[src/rtl/dot_product_pkg.sv]
// rtl/dot_product_pkg.sv - shared state encoding and default sizing for the dot-product engine
package dot_product_pkg;

  localparam int DP_DATA_WIDTH = 8;
  localparam int DP_VEC_LEN    = 8;
  localparam int DP_CNT_WIDTH  = 4;
  localparam int DP_ACC_WIDTH  = 19;

  typedef enum logic [1:0] {
    IDLE = 2'd0,
    RUN  = 2'd1,
    DONE = 2'd2
  } state_t;

endpackage

[src/rtl/dot_product_mac.sv]
// rtl/dot_product_mac.sv - registered unsigned multiply-accumulate with synchronous clear
module dot_product_mac
  import dot_product_pkg::*;
#(
  parameter int DATA_WIDTH = DP_DATA_WIDTH,
  parameter int ACC_WIDTH  = DP_ACC_WIDTH
) (
  input  logic                  clk,
  input  logic                  rstn,
  input  logic                  clr,
  input  logic                  en,
  input  logic [DATA_WIDTH-1:0] a,
  input  logic [DATA_WIDTH-1:0] b,
  output logic [ACC_WIDTH-1:0]  acc
);

  logic [2*DATA_WIDTH-1:0] prod;

  assign prod = {{DATA_WIDTH{1'b0}}, a} * {{DATA_WIDTH{1'b0}}, b};

  // clear wins over accumulate so a new run never inherits a stale product
  always_ff @(posedge clk or negedge rstn) begin
    if (!rstn) begin
      acc <= '0;
    end else if (clr) begin
      acc <= '0;
    end else if (en) begin
      acc <= acc + {{(ACC_WIDTH-2*DATA_WIDTH){1'b0}}, prod};
    end
  end

endmodule

[src/rtl/dot_product_fsm.sv]
// rtl/dot_product_fsm.sv - pops paired FIFO elements, accumulates their products, hands off the sum
module dot_product_fsm
  import dot_product_pkg::*;
#(
  parameter int DATA_WIDTH = DP_DATA_WIDTH,
  parameter int VEC_LEN    = DP_VEC_LEN,
  parameter int CNT_WIDTH  = DP_CNT_WIDTH,
  parameter int ACC_WIDTH  = DP_ACC_WIDTH
) (
  input  logic                  clk,
  input  logic                  rstn,
  input  logic                  start,
  input  logic                  empty_a,
  input  logic                  empty_b,
  input  logic [DATA_WIDTH-1:0] data_a,
  input  logic [DATA_WIDTH-1:0] data_b,
  output logic                  rd_en_a,
  output logic                  rd_en_b,
  output logic [ACC_WIDTH-1:0]  result,
  output logic                  result_valid,
  input  logic                  result_ready,
  output logic                  busy
);

  localparam logic [CNT_WIDTH-1:0] LEN = CNT_WIDTH'(VEC_LEN);

  state_t               state, state_nxt;
  logic [CNT_WIDTH-1:0] issued, consumed;
  logic                 fire_d, pop, clr;
  logic [ACC_WIDTH-1:0] acc;

  always_ff @(posedge clk or negedge rstn) begin
    if (!rstn) state <= IDLE;
    else       state <= state_nxt;
  end

  always_comb begin
    state_nxt = state;
    pop       = 1'b0;
    clr       = 1'b0;
    case (state)
      IDLE: begin
        if (start) begin
          state_nxt = RUN;
          clr       = 1'b1;
        end
      end
      RUN: begin
        pop = !empty_a && !empty_b && (issued < LEN);
        if (consumed == LEN) state_nxt = DONE;
      end
      DONE: begin
        if (result_valid && result_ready) state_nxt = IDLE;
      end
      default: state_nxt = IDLE;
    endcase
  end

  assign rd_en_a = pop;
  assign rd_en_b = pop;
  assign busy    = (state != IDLE);

  // fire_d marks the cycle in which the FIFO read data for a pop is on data_a/data_b
  always_ff @(posedge clk or negedge rstn) begin
    if (!rstn) begin
      issued       <= '0;
      consumed     <= '0;
      fire_d       <= 1'b0;
      result       <= '0;
      result_valid <= 1'b0;
    end else begin
      fire_d <= pop;
      case (state)
        IDLE: begin
          if (start) begin
            issued   <= '0;
            consumed <= '0;
          end
        end
        RUN: begin
          if (pop)    issued   <= issued + 1'b1;
          if (fire_d) consumed <= consumed + 1'b1;
          if (consumed == LEN) begin
            result       <= acc;
            result_valid <= 1'b1;
          end
        end
        DONE: begin
          if (result_ready) result_valid <= 1'b0;
        end
        default: ;
      endcase
    end
  end

  dot_product_mac #(
    .DATA_WIDTH(DATA_WIDTH),
    .ACC_WIDTH (ACC_WIDTH)
  ) u_mac (
    .clk (clk),
    .rstn(rstn),
    .clr (clr),
    .en  (fire_d),
    .a   (data_a),
    .b   (data_b),
    .acc (acc)
  );

endmodule

[config.mk]
export PLATFORM = asap7
export DESIGN_NAME = dot_product_fsm
export DESIGN_NICKNAME = d
export VERILOG_FILES = /design/src/rtl/dot_product_pkg.sv /design/src/rtl/dot_product_mac.sv /design/src/rtl/dot_product_fsm.sv
export SDC_FILE = /design/constraint.sdc
export NUM_CORES = 1
export LEC_CHECK = 0
export BUFFER_PORTS_ARGS = -buffer_cell BUFx2_ASAP7_75t_R
export CORE_UTILIZATION = 55
export CORNER = TC
export CTS_CLUSTER_DIAMETER = 20
export CTS_CLUSTER_SIZE = 16
export DETAILED_ROUTE_END_ITERATION = 8
export PLACE_DENSITY = 0.74
export SLEW_MARGIN = 20
export SYNTH_ARGS = -nofsm -noshare
export SYNTH_HDL_FRONTEND = slang
export SYNTH_SLANG_ARGS = --single-unit
[constraint.sdc]
# times in ps, capacitances in fF
create_clock -name clk -period 900 [get_ports clk]
set_clock_uncertainty 15 [all_clocks]
set_input_delay 90 -clock clk [delete_from_list [all_inputs] [get_ports clk]]
set_output_delay 90 -clock clk [all_outputs]
set_load 5 [all_outputs]
# Yosys cells after proc, flatten, opt, wreduce, memory -nomap -nowiden
# Index checks and enable logic that the tools add are counted.
# classes
n_eq_ne,9
n_mux,17
magnitude_cmp,1
addsub,3
n_reduce_logical,15
mul,1
# ops
op,count
two-way mux 19 bit,2
adder 19 x 16 -> 19 bit,1
multiplier 8 x 8 -> 16 bit,1
one-hot mux 4 bit (2 select lines),2
two-way mux 4 bit,3
inequality test 2 bit (second input constant),6
AND reduction 3 bit,4
adder 4 x 1 -> 4 bit (second input constant),2
nonzero test 2 bit,4
two-way mux 2 bit,3
one-hot mux 2 bit (3 select lines),1
two-way mux 1 bit,5
== test 4 bit (second input constant),1
< comparator 4 bit (second input constant),1
logical AND 1 bit,3
== test 2 x 1 -> 1 bit (second input constant),1
== test 2 bit (second input constant),1
zero test 1 bit,2
zero test 2 bit,1
one-hot mux 1 bit (2 select lines),1
AND reduction 2 bit,1
# word_totals
regBits,50
output_inout_bits,23

# Logic depth before layout (Yosys ltp)
# Gate-level depths: netlist of the first run.
# depth
ltp_word,6
depth_mapped,20

# Cells and area by module
# From an unflattened synthesis of the first run, not the netlist that was laid out.
# unflattened
cells_unflattened,548
hier_area_um2,70.786
# by_module_without_submodules
mod,instances,cells_each,area_per_inst_um2
dot_product_mac,1,390,48.231
dot_product_fsm,1,158,22.555

# Worst setup path before layout of the first run
# OpenSTA, ideal clock, no wires.
# synth_path
path_type,input to register
startpoint,input port data_a[4]
endpoint,register u_mac.acc[15]
path_stages,17
n_path_buf,1
setup_slack_ps,176.0
arrival_ps,683.3
path_cell_list,BUFx2 NAND2x1 FAx1 FAx1 XOR2x2 FAx1 FAx1 INVx1 FAx1 INVx1 MAJx2 OA221x2 OA222x2 AOI211x1 AO22x1 XNOR2x2 AOI21x1
# synth_between
elab_chain_cells,4
# synth_rtl
item,line_no,rtl
"start, declared",dot_product_fsm.sv:15,"input logic [DATA_WIDTH-1:0] data_a,"
multiplier 8 x 8 -> 16 bit,dot_product_mac.sv:19,"assign prod = {{DATA_WIDTH{1'b0}}, a} * {{DATA_WIDTH{1'b0}}, b};"
adder 19 x 16 -> 19 bit,dot_product_mac.sv:28,"acc <= acc + {{(ACC_WIDTH-2*DATA_WIDTH){1'b0}}, prod};"
two-way mux 19 bit,dot_product_mac.sv:27,end else if (en) begin
two-way mux 19 bit,dot_product_mac.sv:25,end else if (clr) begin
"end signal, assigned",dot_product_mac.sv:28,
"end, declared",dot_product_mac.sv:14,output logic [ACC_WIDTH-1:0] acc
# No other way between the ends. The select of a mux whose other input is x is not followed.
# A chain may end at the register's enable or synchronous reset.

# Worst setup path after layout of the first run
# Ends and elaborated chain as after synthesis.

==> results of run 1 <==
-- placed cells by master, fill, tap and decap left out, types with 2 or more instances in the layout --
cell type / netlist / final
AND3x1: 19 / 19
AO21x1: 29 / 29
OA222x2: 2 / 2
MAJx2: 17 / 17
OR3x1: 9 / 9
OA31x2: 2 / 2
AND4x1: 3 / 3
BUFx3: 1 / 2
INVx1: 95 / 95
OA21x2: 21 / 21
NAND2x1: 42 / 42
BUFx4: 0 / 5
OAI21x1: 7 / 7
TIEHIx1: 1 / 50
OA211x2: 9 / 9
XNOR2x2: 45 / 45
AOI21x1: 10 / 10
NOR2x1: 9 / 9
BUFx2: 23 / 44
AND2x2: 63 / 63
OR2x2: 13 / 13
XNOR2x1: 2 / 2
DFFASRHQNx1: 50 / 50
XOR2x2: 11 / 11
FAx1: 46 / 46
-- stage by stage --
step	util [%]	cells	power (uW)	setup slack, ps
6_report	61.46	697	686.6	199.8
5_1_grt	61.46	697	717.3	176.8
4_1_cts	61.46	697	690.0	199.0
3_5_place_dp	60.85	690	657.2	131.5
3_3_place_gp	60.85	690	649.0	148.0
2_1_floorplan	-	589	606.4	176.0
-- final timing paths --
kind	startpoint	endpoint	slack, ps	depth (start not counted)
setup / recovery	data_a[4]	u_mac.acc[15]$_DFFE_PN0P_	200	17
hold / removal	result[13]$_DFFE_PN0P_	result[13]$_DFFE_PN0P_	42	1
setup reg to reg	u_mac.acc[5]$_DFFE_PN0P_	u_mac.acc[15]$_DFFE_PN0P_	206	15
hold reg to reg	result[13]$_DFFE_PN0P_	result[13]$_DFFE_PN0P_	42	1
max in group asynchronous	rstn	state[1]$_DFFE_PN0P_	763	1
min in group asynchronous	rstn	result[14]$_DFFE_PN0P_	50	1
-- layer usage --
layer	wire (um)	global-route usage, %
M2	444	19.62
M3	587	17.30
M4	78	1.776
M5	19	1.702
M6	0	0
M7	0	0
-- final cells by class --
type,instances,area (um^2)
Inverter,95,4.155
Tap cell,82,2.391
Tie cell,50,2.187
Multi-Input combinational cell,367,44.59
Sequential cell,50,18.95
Clock inverter,1,0.07290
Fill cell,697,47.92
Timing Repair Buffer,46,3.383
Clock buffer,6,0.6853
-- sequential cells by signal, indices dropped and copies added, names as in the netlist --
| signal | count |
|---|---|
| consumed | 4 |
| issued | 4 |
| result | 19 |
| result_valid | 1 |
| u_mac.acc | 19 |
| fire_d | 1 |
| state | 2 |
-- worst register-to-register path: stages, from the launching register on --
cell         delay, ps
DFFASRHQNx1         76
FAx1                65
FAx1                78
XOR2x2              47
FAx1                79
FAx1                35
INVx1               24
FAx1                34
INVx1               19
MAJx2               33
OA221x2             34
OA222x2             33
AOI211x1            23
AO22x1              32
XNOR2x2             36
AOI21x1             12
-- cells by family after synthesis --
kind of cell,share of synthesized area (%)
AND/OR/NAND/NOR,20.39
buffers and inverters,8.975
AO/OA/AOI/OAI,13.44
adder cells (fa/ha/maj),16.64
XOR/XNOR,13.36
flip-flops,27.13
other,0.06262
-- power groups by stage --
stage / Combinational (uW) / Sequential [uW] / Clock [uW]
after floorplan: 488 / 118 / 0
after global placement: 528 / 121 / 0
after detailed placement: 535 / 122 / 0
after CTS: 536 / 120 / 34.4
after global routing: 559 / 122 / 36.6
final: 533 / 120 / 34.1
==> flow_summary_export.csv, run 1 <==
group,metric,value,unit
sta,fmax,1428,MHz
clock_network,cts.clk_slew.worst_paths,25,ps
critical_path,startpoint_type,"primary input",
clock_network,clk_latency,58,ps
pwr,switching_share,42.43,%
pwr,ir_drop,4.244,mV
clock_network,cts_made_buffers,5,
yosys,ys_seq_area_share,27.13,%
clock_network,cts-resized-gates,0,
sta,slew_viol_final,0,
yosys,async_reset_ff_share,100.0,%
sta,fin_crit,700.2,ps
critical_path,crit_path_frequent_cell,"FAx1",
clock_network,cts_tree,"built",
placement,postPlaceCellArea,75.66,um^2
grt,grt_usage,8.293,%
yosys,yosysMostFrequentCell,"INVx1",
layout,fin_area,76.41,um^2
grt,grt_overflow_total,0,
layout,drive_above_1_share,38.86,%
sta,rsz0062_at_grt,"false",
clock_network,htree_levels,2,
sta,finalCritPeriodShare,77.80,%
layout,synthToLayoutAreaGrowth,9.392,%
floorplan,die_x,13.27,um
clock_network,clock-sinks,50,
critical_path,path_class,"primary input to flop",
pwr,p_per_area,8986,mW/mm^2
placement,place_congestion,0.5321,
grt,grt_max_degree,51,
critical_path,required,924,ps
routing,routedWlPerCell,1.620,um
critical_path,max_stage_delay,81,ps
yosys,synth_top_area_cell,"DFFASRHQNx1",
clock_network,cts_root_buffer,"BUFx4",
critical_path,path_delay_family,"adder cells",
yosys,syn_area_per_cell,0.1294,um^2
pwr,pwr-share-clk,5.0,%
layout,nets,683,
yosys,synthTopCellsByCount,"95 x INVx1, 63 x AND2x2, 50 x DFFASRHQNx1",
clock_network,cts_setup_buffers,0,
floorplan,row_count,41,
routing,vias,4415,
grt,first_global_vias,4269,
worst_hold_path,hold_class,"flop to flop",
critical_path,path_max_fanout,8,
sta,tns,0,ps
critical_path,worstPathCellList,"BUFx2, NAND2x1, FAx1, FAx1, XOR2x2, FAx1, FAx1, INVx1, FAx1, INVx1, MAJx2, OA221x2, OA222x2, AOI211x1, AO22x1, XNOR2x2, AOI21x1",
routing,drt_wl_total,1.129,mm
floorplan,io_pins,45,
floorplan,core_area,124.3,um^2
yosys,synth_top_area_share,27.13,%
pwr,p_int,395.2,uW
sta,slew_headroom,27.28,%
routing,drtAntennaViolNets,0,
yosys,synth_cells,540,
pwr,pwr-share-seq,17.5,%
layout,diodes,0,
critical_path,cp-end-kind,"flop",
grt,grt_pass1_wl,1.972,mm
sta,setup_viol,0,
routing,dr.pass1.iters,4,
yosys,ys_top_cells_by_area,"DFFASRHQNx1 27%, FAx1 13%, XNOR2x2 10%",
yosys,synth-main-ff-cell,"DFFASRHQNx1",
sta,finalHoldViolCount,0,
routing,avgViaCountPerCell,6.334,
floorplan,dieHeight,13.27,um
yosys,synth-seq-cells,50,
placement,dp_hpwl,955.9,um
clock_network,postCtsHoldBufs,0,
outcome,status,"completed",
clock_network,clockBufferDepth,2,
pwr,switchingPower,291.3,uW
sta,tightestPinTransition,232.7,ps
critical_path,cp_num_buf_inv,3,
floorplan,initial_core_util,56.18,%
job,maxCapViolCount,0,
yosys,yosysUniqueCellTypes,33,
routing,drt-initial-drc-count,92,
yosys,ys_warn_count,1,
yosys,syn-cell-area,69.85,um^2
pwr,leakagePower,0.05076,uW
critical_path,cp_slowest_cell,"FAx1",
critical_path,crit_arrival,724,ps
sta,hold_ws,41.66,ps
floorplan,floorplan.die_area,176.1,um^2
placement,numPortBuffers,44,
routing,drcViolationCount,0,
pwr,comb_power_share,77.6,%
(Power assumes the default switching activity.)
==> inputs of run 2 (changes only) <==
--- a/config.mk
+++ b/config.mk
@@ -5,13 +5,14 @@
 export SDC_FILE = /design/constraint.sdc
 export NUM_CORES = 1
 export LEC_CHECK = 0
+export ABC_AREA = 1
 export BUFFER_PORTS_ARGS = -buffer_cell BUFx2_ASAP7_75t_R
 export CORE_UTILIZATION = 55
 export CORNER = TC
 export CTS_CLUSTER_DIAMETER = 20
 export CTS_CLUSTER_SIZE = 16
 export DETAILED_ROUTE_END_ITERATION = 8
-export PLACE_DENSITY = 0.74
+export PLACE_DENSITY = 0.77
 export SLEW_MARGIN = 20
 export SYNTH_ARGS = -nofsm -noshare
 export SYNTH_HDL_FRONTEND = slang
==> constraint.sdc (replaced) <==
# times in ps, capacitances in fF
create_clock -name clk -period 612 [get_ports clk]
set_clock_uncertainty 15 [all_clocks]
set_input_delay 61.2 -clock clk [delete_from_list [all_inputs] [get_ports clk]]
set_output_delay 61.2 -clock clk [all_outputs]
set_load 5 [all_outputs]
==> run 2 against run 1 <==
  * Via count is 2.9% higher
  * Cell count is 9.5% higher
  * Synthesized area is 1.1% lower
  * Largest cell class unchanged
  * Hold slack worse by 31 ps
  * Critical endpoint is now u_mac.acc[18]$_DFFE_PN0P_
  * Clock power is 72% higher
  * Register-to-register slack worse by 180 ps
  * Setup slack worse by 180 ps
  * Synthesized cell count is 4.1% higher
  * Utilization is 3.0 points higher
==> flow_summary_export.csv, run 2 <==
group,metric,value,unit
layout,synthToLayoutAreaGrowth,15.52,%
yosys,async_reset_ff_share,100.0,%
grt,m4_usage,1.424,%
critical_path,required,638,ps
grt,grt_usage,8.450,%
layout,drive_above_1_share,29.81,%
grt,grt_overflow_total,0,
critical_path,cp-end-kind,"flop",
critical_path,critPathLaunch,"u_mac.acc[3]$_DFFE_PN0P_",
placement,numPortBuffers,44,
grt,grtUsagem2,20.46,%
sta,finalHoldViolCount,0,
yosys,ys_seq_area_share,27.45,%
worst_hold_path,worstHoldStart,"result_ready",
worst_hold_path,hold_class,"primary input to flop",
pwr,p_per_area,11450,mW/mm^2
critical_path,crit_path_frequent_cell,"FAx1",
routing,routedWlPerCell,1.505,um
yosys,syn_area_per_cell,0.1229,um^2
critical_path,r2r_start,"u_mac.acc[3]$_DFFE_PN0P_",
sta,slew_viol_final,0,
placement,place_congestion,0.5556,
yosys,synth-simple-area-share,24.09,%
yosys,synth_cells,562,
critical_path,path_max_fanout,4,
routing,drt-initial-drc-count,95,
routing,drt_wl_total,1.148,mm
floorplan,initial_core_util,55.80,%
clock_network,clock-sinks,50,
yosys,ys_warn_count,1,
routing,dr.pass1.iters,4,
grt,first_global_vias,4404,
routing,avgViaCountPerCell,5.954,
yosys,synthTopCellsByCount,"118 x INVx1, 60 x NAND2x1, 50 x AND2x2, 50 x DFFASRHQNx1",
pwr,ir_drop,5.682,mV
yosys,synth_compound_area_share,15.82,%
floorplan,io_pins,45,
yosys,syn-cell-area,69.05,um^2
sta,fin_crit,588.7,ps
critical_path,r2r_slack,23,ps
layout,mostFrequentLayoutCell,"INVx1",
floorplan,floorplan.die_area,174.3,um^2
critical_path,worstPathCellList,"FAx1, FAx1, XOR2x2, INVx2, OR3x2, FAx1, INVx1, FAx1, INVx1, AO21x1, AOI21x1, AOI21x1, NOR2x1, NOR2x1, NOR2x1, OAI21x1, AND2x2, NOR2x2",
clock_network,clockBufferDepth,2,
yosys,synth_top_area_cell,"DFFASRHQNx1",
yosys,synth_top_area_share,27.45,%
critical_path,path_class,"flop to flop",
grt,grt_max_degree,51,
placement,place_ws,-39.51,ps
layout,final_cell_mix,"117 x INVx1, 60 x NAND2x1, 50 x AND2x2, 50 x DFFASRHQNx1, 50 x TIEHIx1",
sta,fmax,1699,MHz
pwr,leakagePower,0.05459,uW
critical_path,crit_arrival,614,ps
sta,rsz0062_at_grt,"true",
job,maxCapViolCount,0,
routing,drtAntennaViolNets,0,
sta,setup_slack,23.29,ps
yosys,yosysUniqueCellTypes,34,
yosys,synth-main-ff-cell,"DFFASRHQNx1",
floorplan,core_area,123.7,um^2
critical_path,startpoint_type,"flop",
layout,diodes,0,
critical_path,max_stage_delay,76,ps
sta,slew_headroom,31.08,%
critical_path,cp_slowest_cell,"DFFASRHQNx1",
placement,dp_hpwl,994.2,um
layout,largest_registers,"result x19, u_mac.acc x19",
grt,grt_pass1_wl,1.993,mm
grt,grt.busiest_layer,"M2",
yosys,synthAdderAreaFrac,13.98,%
yosys,synth_comb_area_leader,"simple AND/OR/NAND/NOR gates",
floorplan,row_count,41,
sta,tightestPinTransition,220.6,ps
clock_network,cts_made_buffers,5,
layout,utilization,64.46,%
yosys,synth-xor-area-share,7.918,%
yosys,yosysMostFrequentCell,"INVx1",
clock_network,cts.clk_slew.worst_paths,27,ps
clock_network,clk_latency,58,ps
outcome,status,"completed",
clock_network,cts_tree,"built",
clock_network,postCtsHoldBufs,0,
floorplan,dieHeight,13.20,um
clock_network,cts_root_buffer,"BUFx4",
routing,vias,4543,
sta,setup_viol,0,
clock_network,htree_levels,2,
routing,drcViolationCount,0,
layout,nets,748,
yosys,synth-seq-cells,50,
grt,use_m3,17.34,%
sta,finalCritPeriodShare,96.20,%
yosys,ys_top_cells_by_area,"DFFASRHQNx1 27%, FAx1 14%, NAND2x1 7.6%",
floorplan,die_x,13.20,um
run 2: cell types whose count changed after synthesis, moves of 9 or more:
cell	delta
XOR2x2	+18
INVx1	+23
OAI21x1	+12
NAND2x1	+18
MAJx2	-15
AO32x1	+10
AND3x1	-9
XNOR2x2	-41
NOR2x1	+37
OA21x2	-12
AND2x2	-13
run 2: final timing paths:
check	to	cells after the start
max reg2reg	u_mac.acc[18]$_DFFE_PN0P_	18
min in group asynchronous	result[18]$_DFFE_PN0P_	1
min reg2reg	u_mac.acc[14]$_DFFE_PN0P_	1
max in group asynchronous	state[1]$_DFFE_PN0P_	1
max	u_mac.acc[18]$_DFFE_PN0P_	18
min	result_valid$_DFFE_PN0P_	3
run 2: where the power goes:
| group | internal, uW | leakage, uW | switching [uW] |
|---|---|---|---|
| logic | 311 | 0.0455 | 374 |
| clock network | 28.7 | 0.00121 | 29.9 |
| registers | 139 | 0.00790 | 31.8 |
| total | 478 | 0.0546 | 435 |
run 2: layout make-up:
type                       count  area, um^2
tap                           82       2.391
inverter                     120       5.307
timing repair buffer          86       7.290
fill                         705       43.97
tie                           50       2.187
clock buffer                   8      0.9623
sequential                    50       18.95
multi-input combinational    367       42.68
run 2: kinds of logic after synthesis:
kind of cell,count (synthesis)
adder cells (fa/ha/maj),48
AO/OA/AOI/OAI,102
other,1
buffers and inverters,144
XOR/XNOR,34
AND/OR/NAND/NOR,183
flip-flops,50
run 2: layer usage:
layer	vias to the layer above	wire length [um]	share of wire [%]
M6	0	0	0
M7	-	0	0
M3	177	585	51
M2	2553	465	41
M1	1790	-	-
M4	23	71	6.2
M5	0	26	2.3
run 2: worst max-delay path, delay by kind of cell, from the launching register on:
family,cells,cell delay (ps)
flops,1,76
buf+inv,3,47
fa+ha+maj,4,179
compound gates,4,75
simple gates,6,130
xor+xnor,1,46
run 2: through the flow:
stage / cells / hold slack [ps] / power (uW) / instance area, um^2 / setup TNS (ps)
floorplan: 611 / 25.04 / 733.1 / 71.19 / 0
global placement: 754 / 42.75 / 843.0 / 78.70 / -101.1
detailed placement: 754 / 43.74 / 854.1 / 78.70 / -210.1
CTS: 762 / 9.132 / 910.9 / 79.67 / 0
global route: 763 / 6.626 / 953.8 / 79.77 / -2.022
finish: 763 / 11.03 / 913.7 / 79.77 / 0
run 2: what timing repair did:
action	in CTS	in global routing
endpoints found under the setup margin	0	3
setup buffers	0	1
resized for setup	0	1
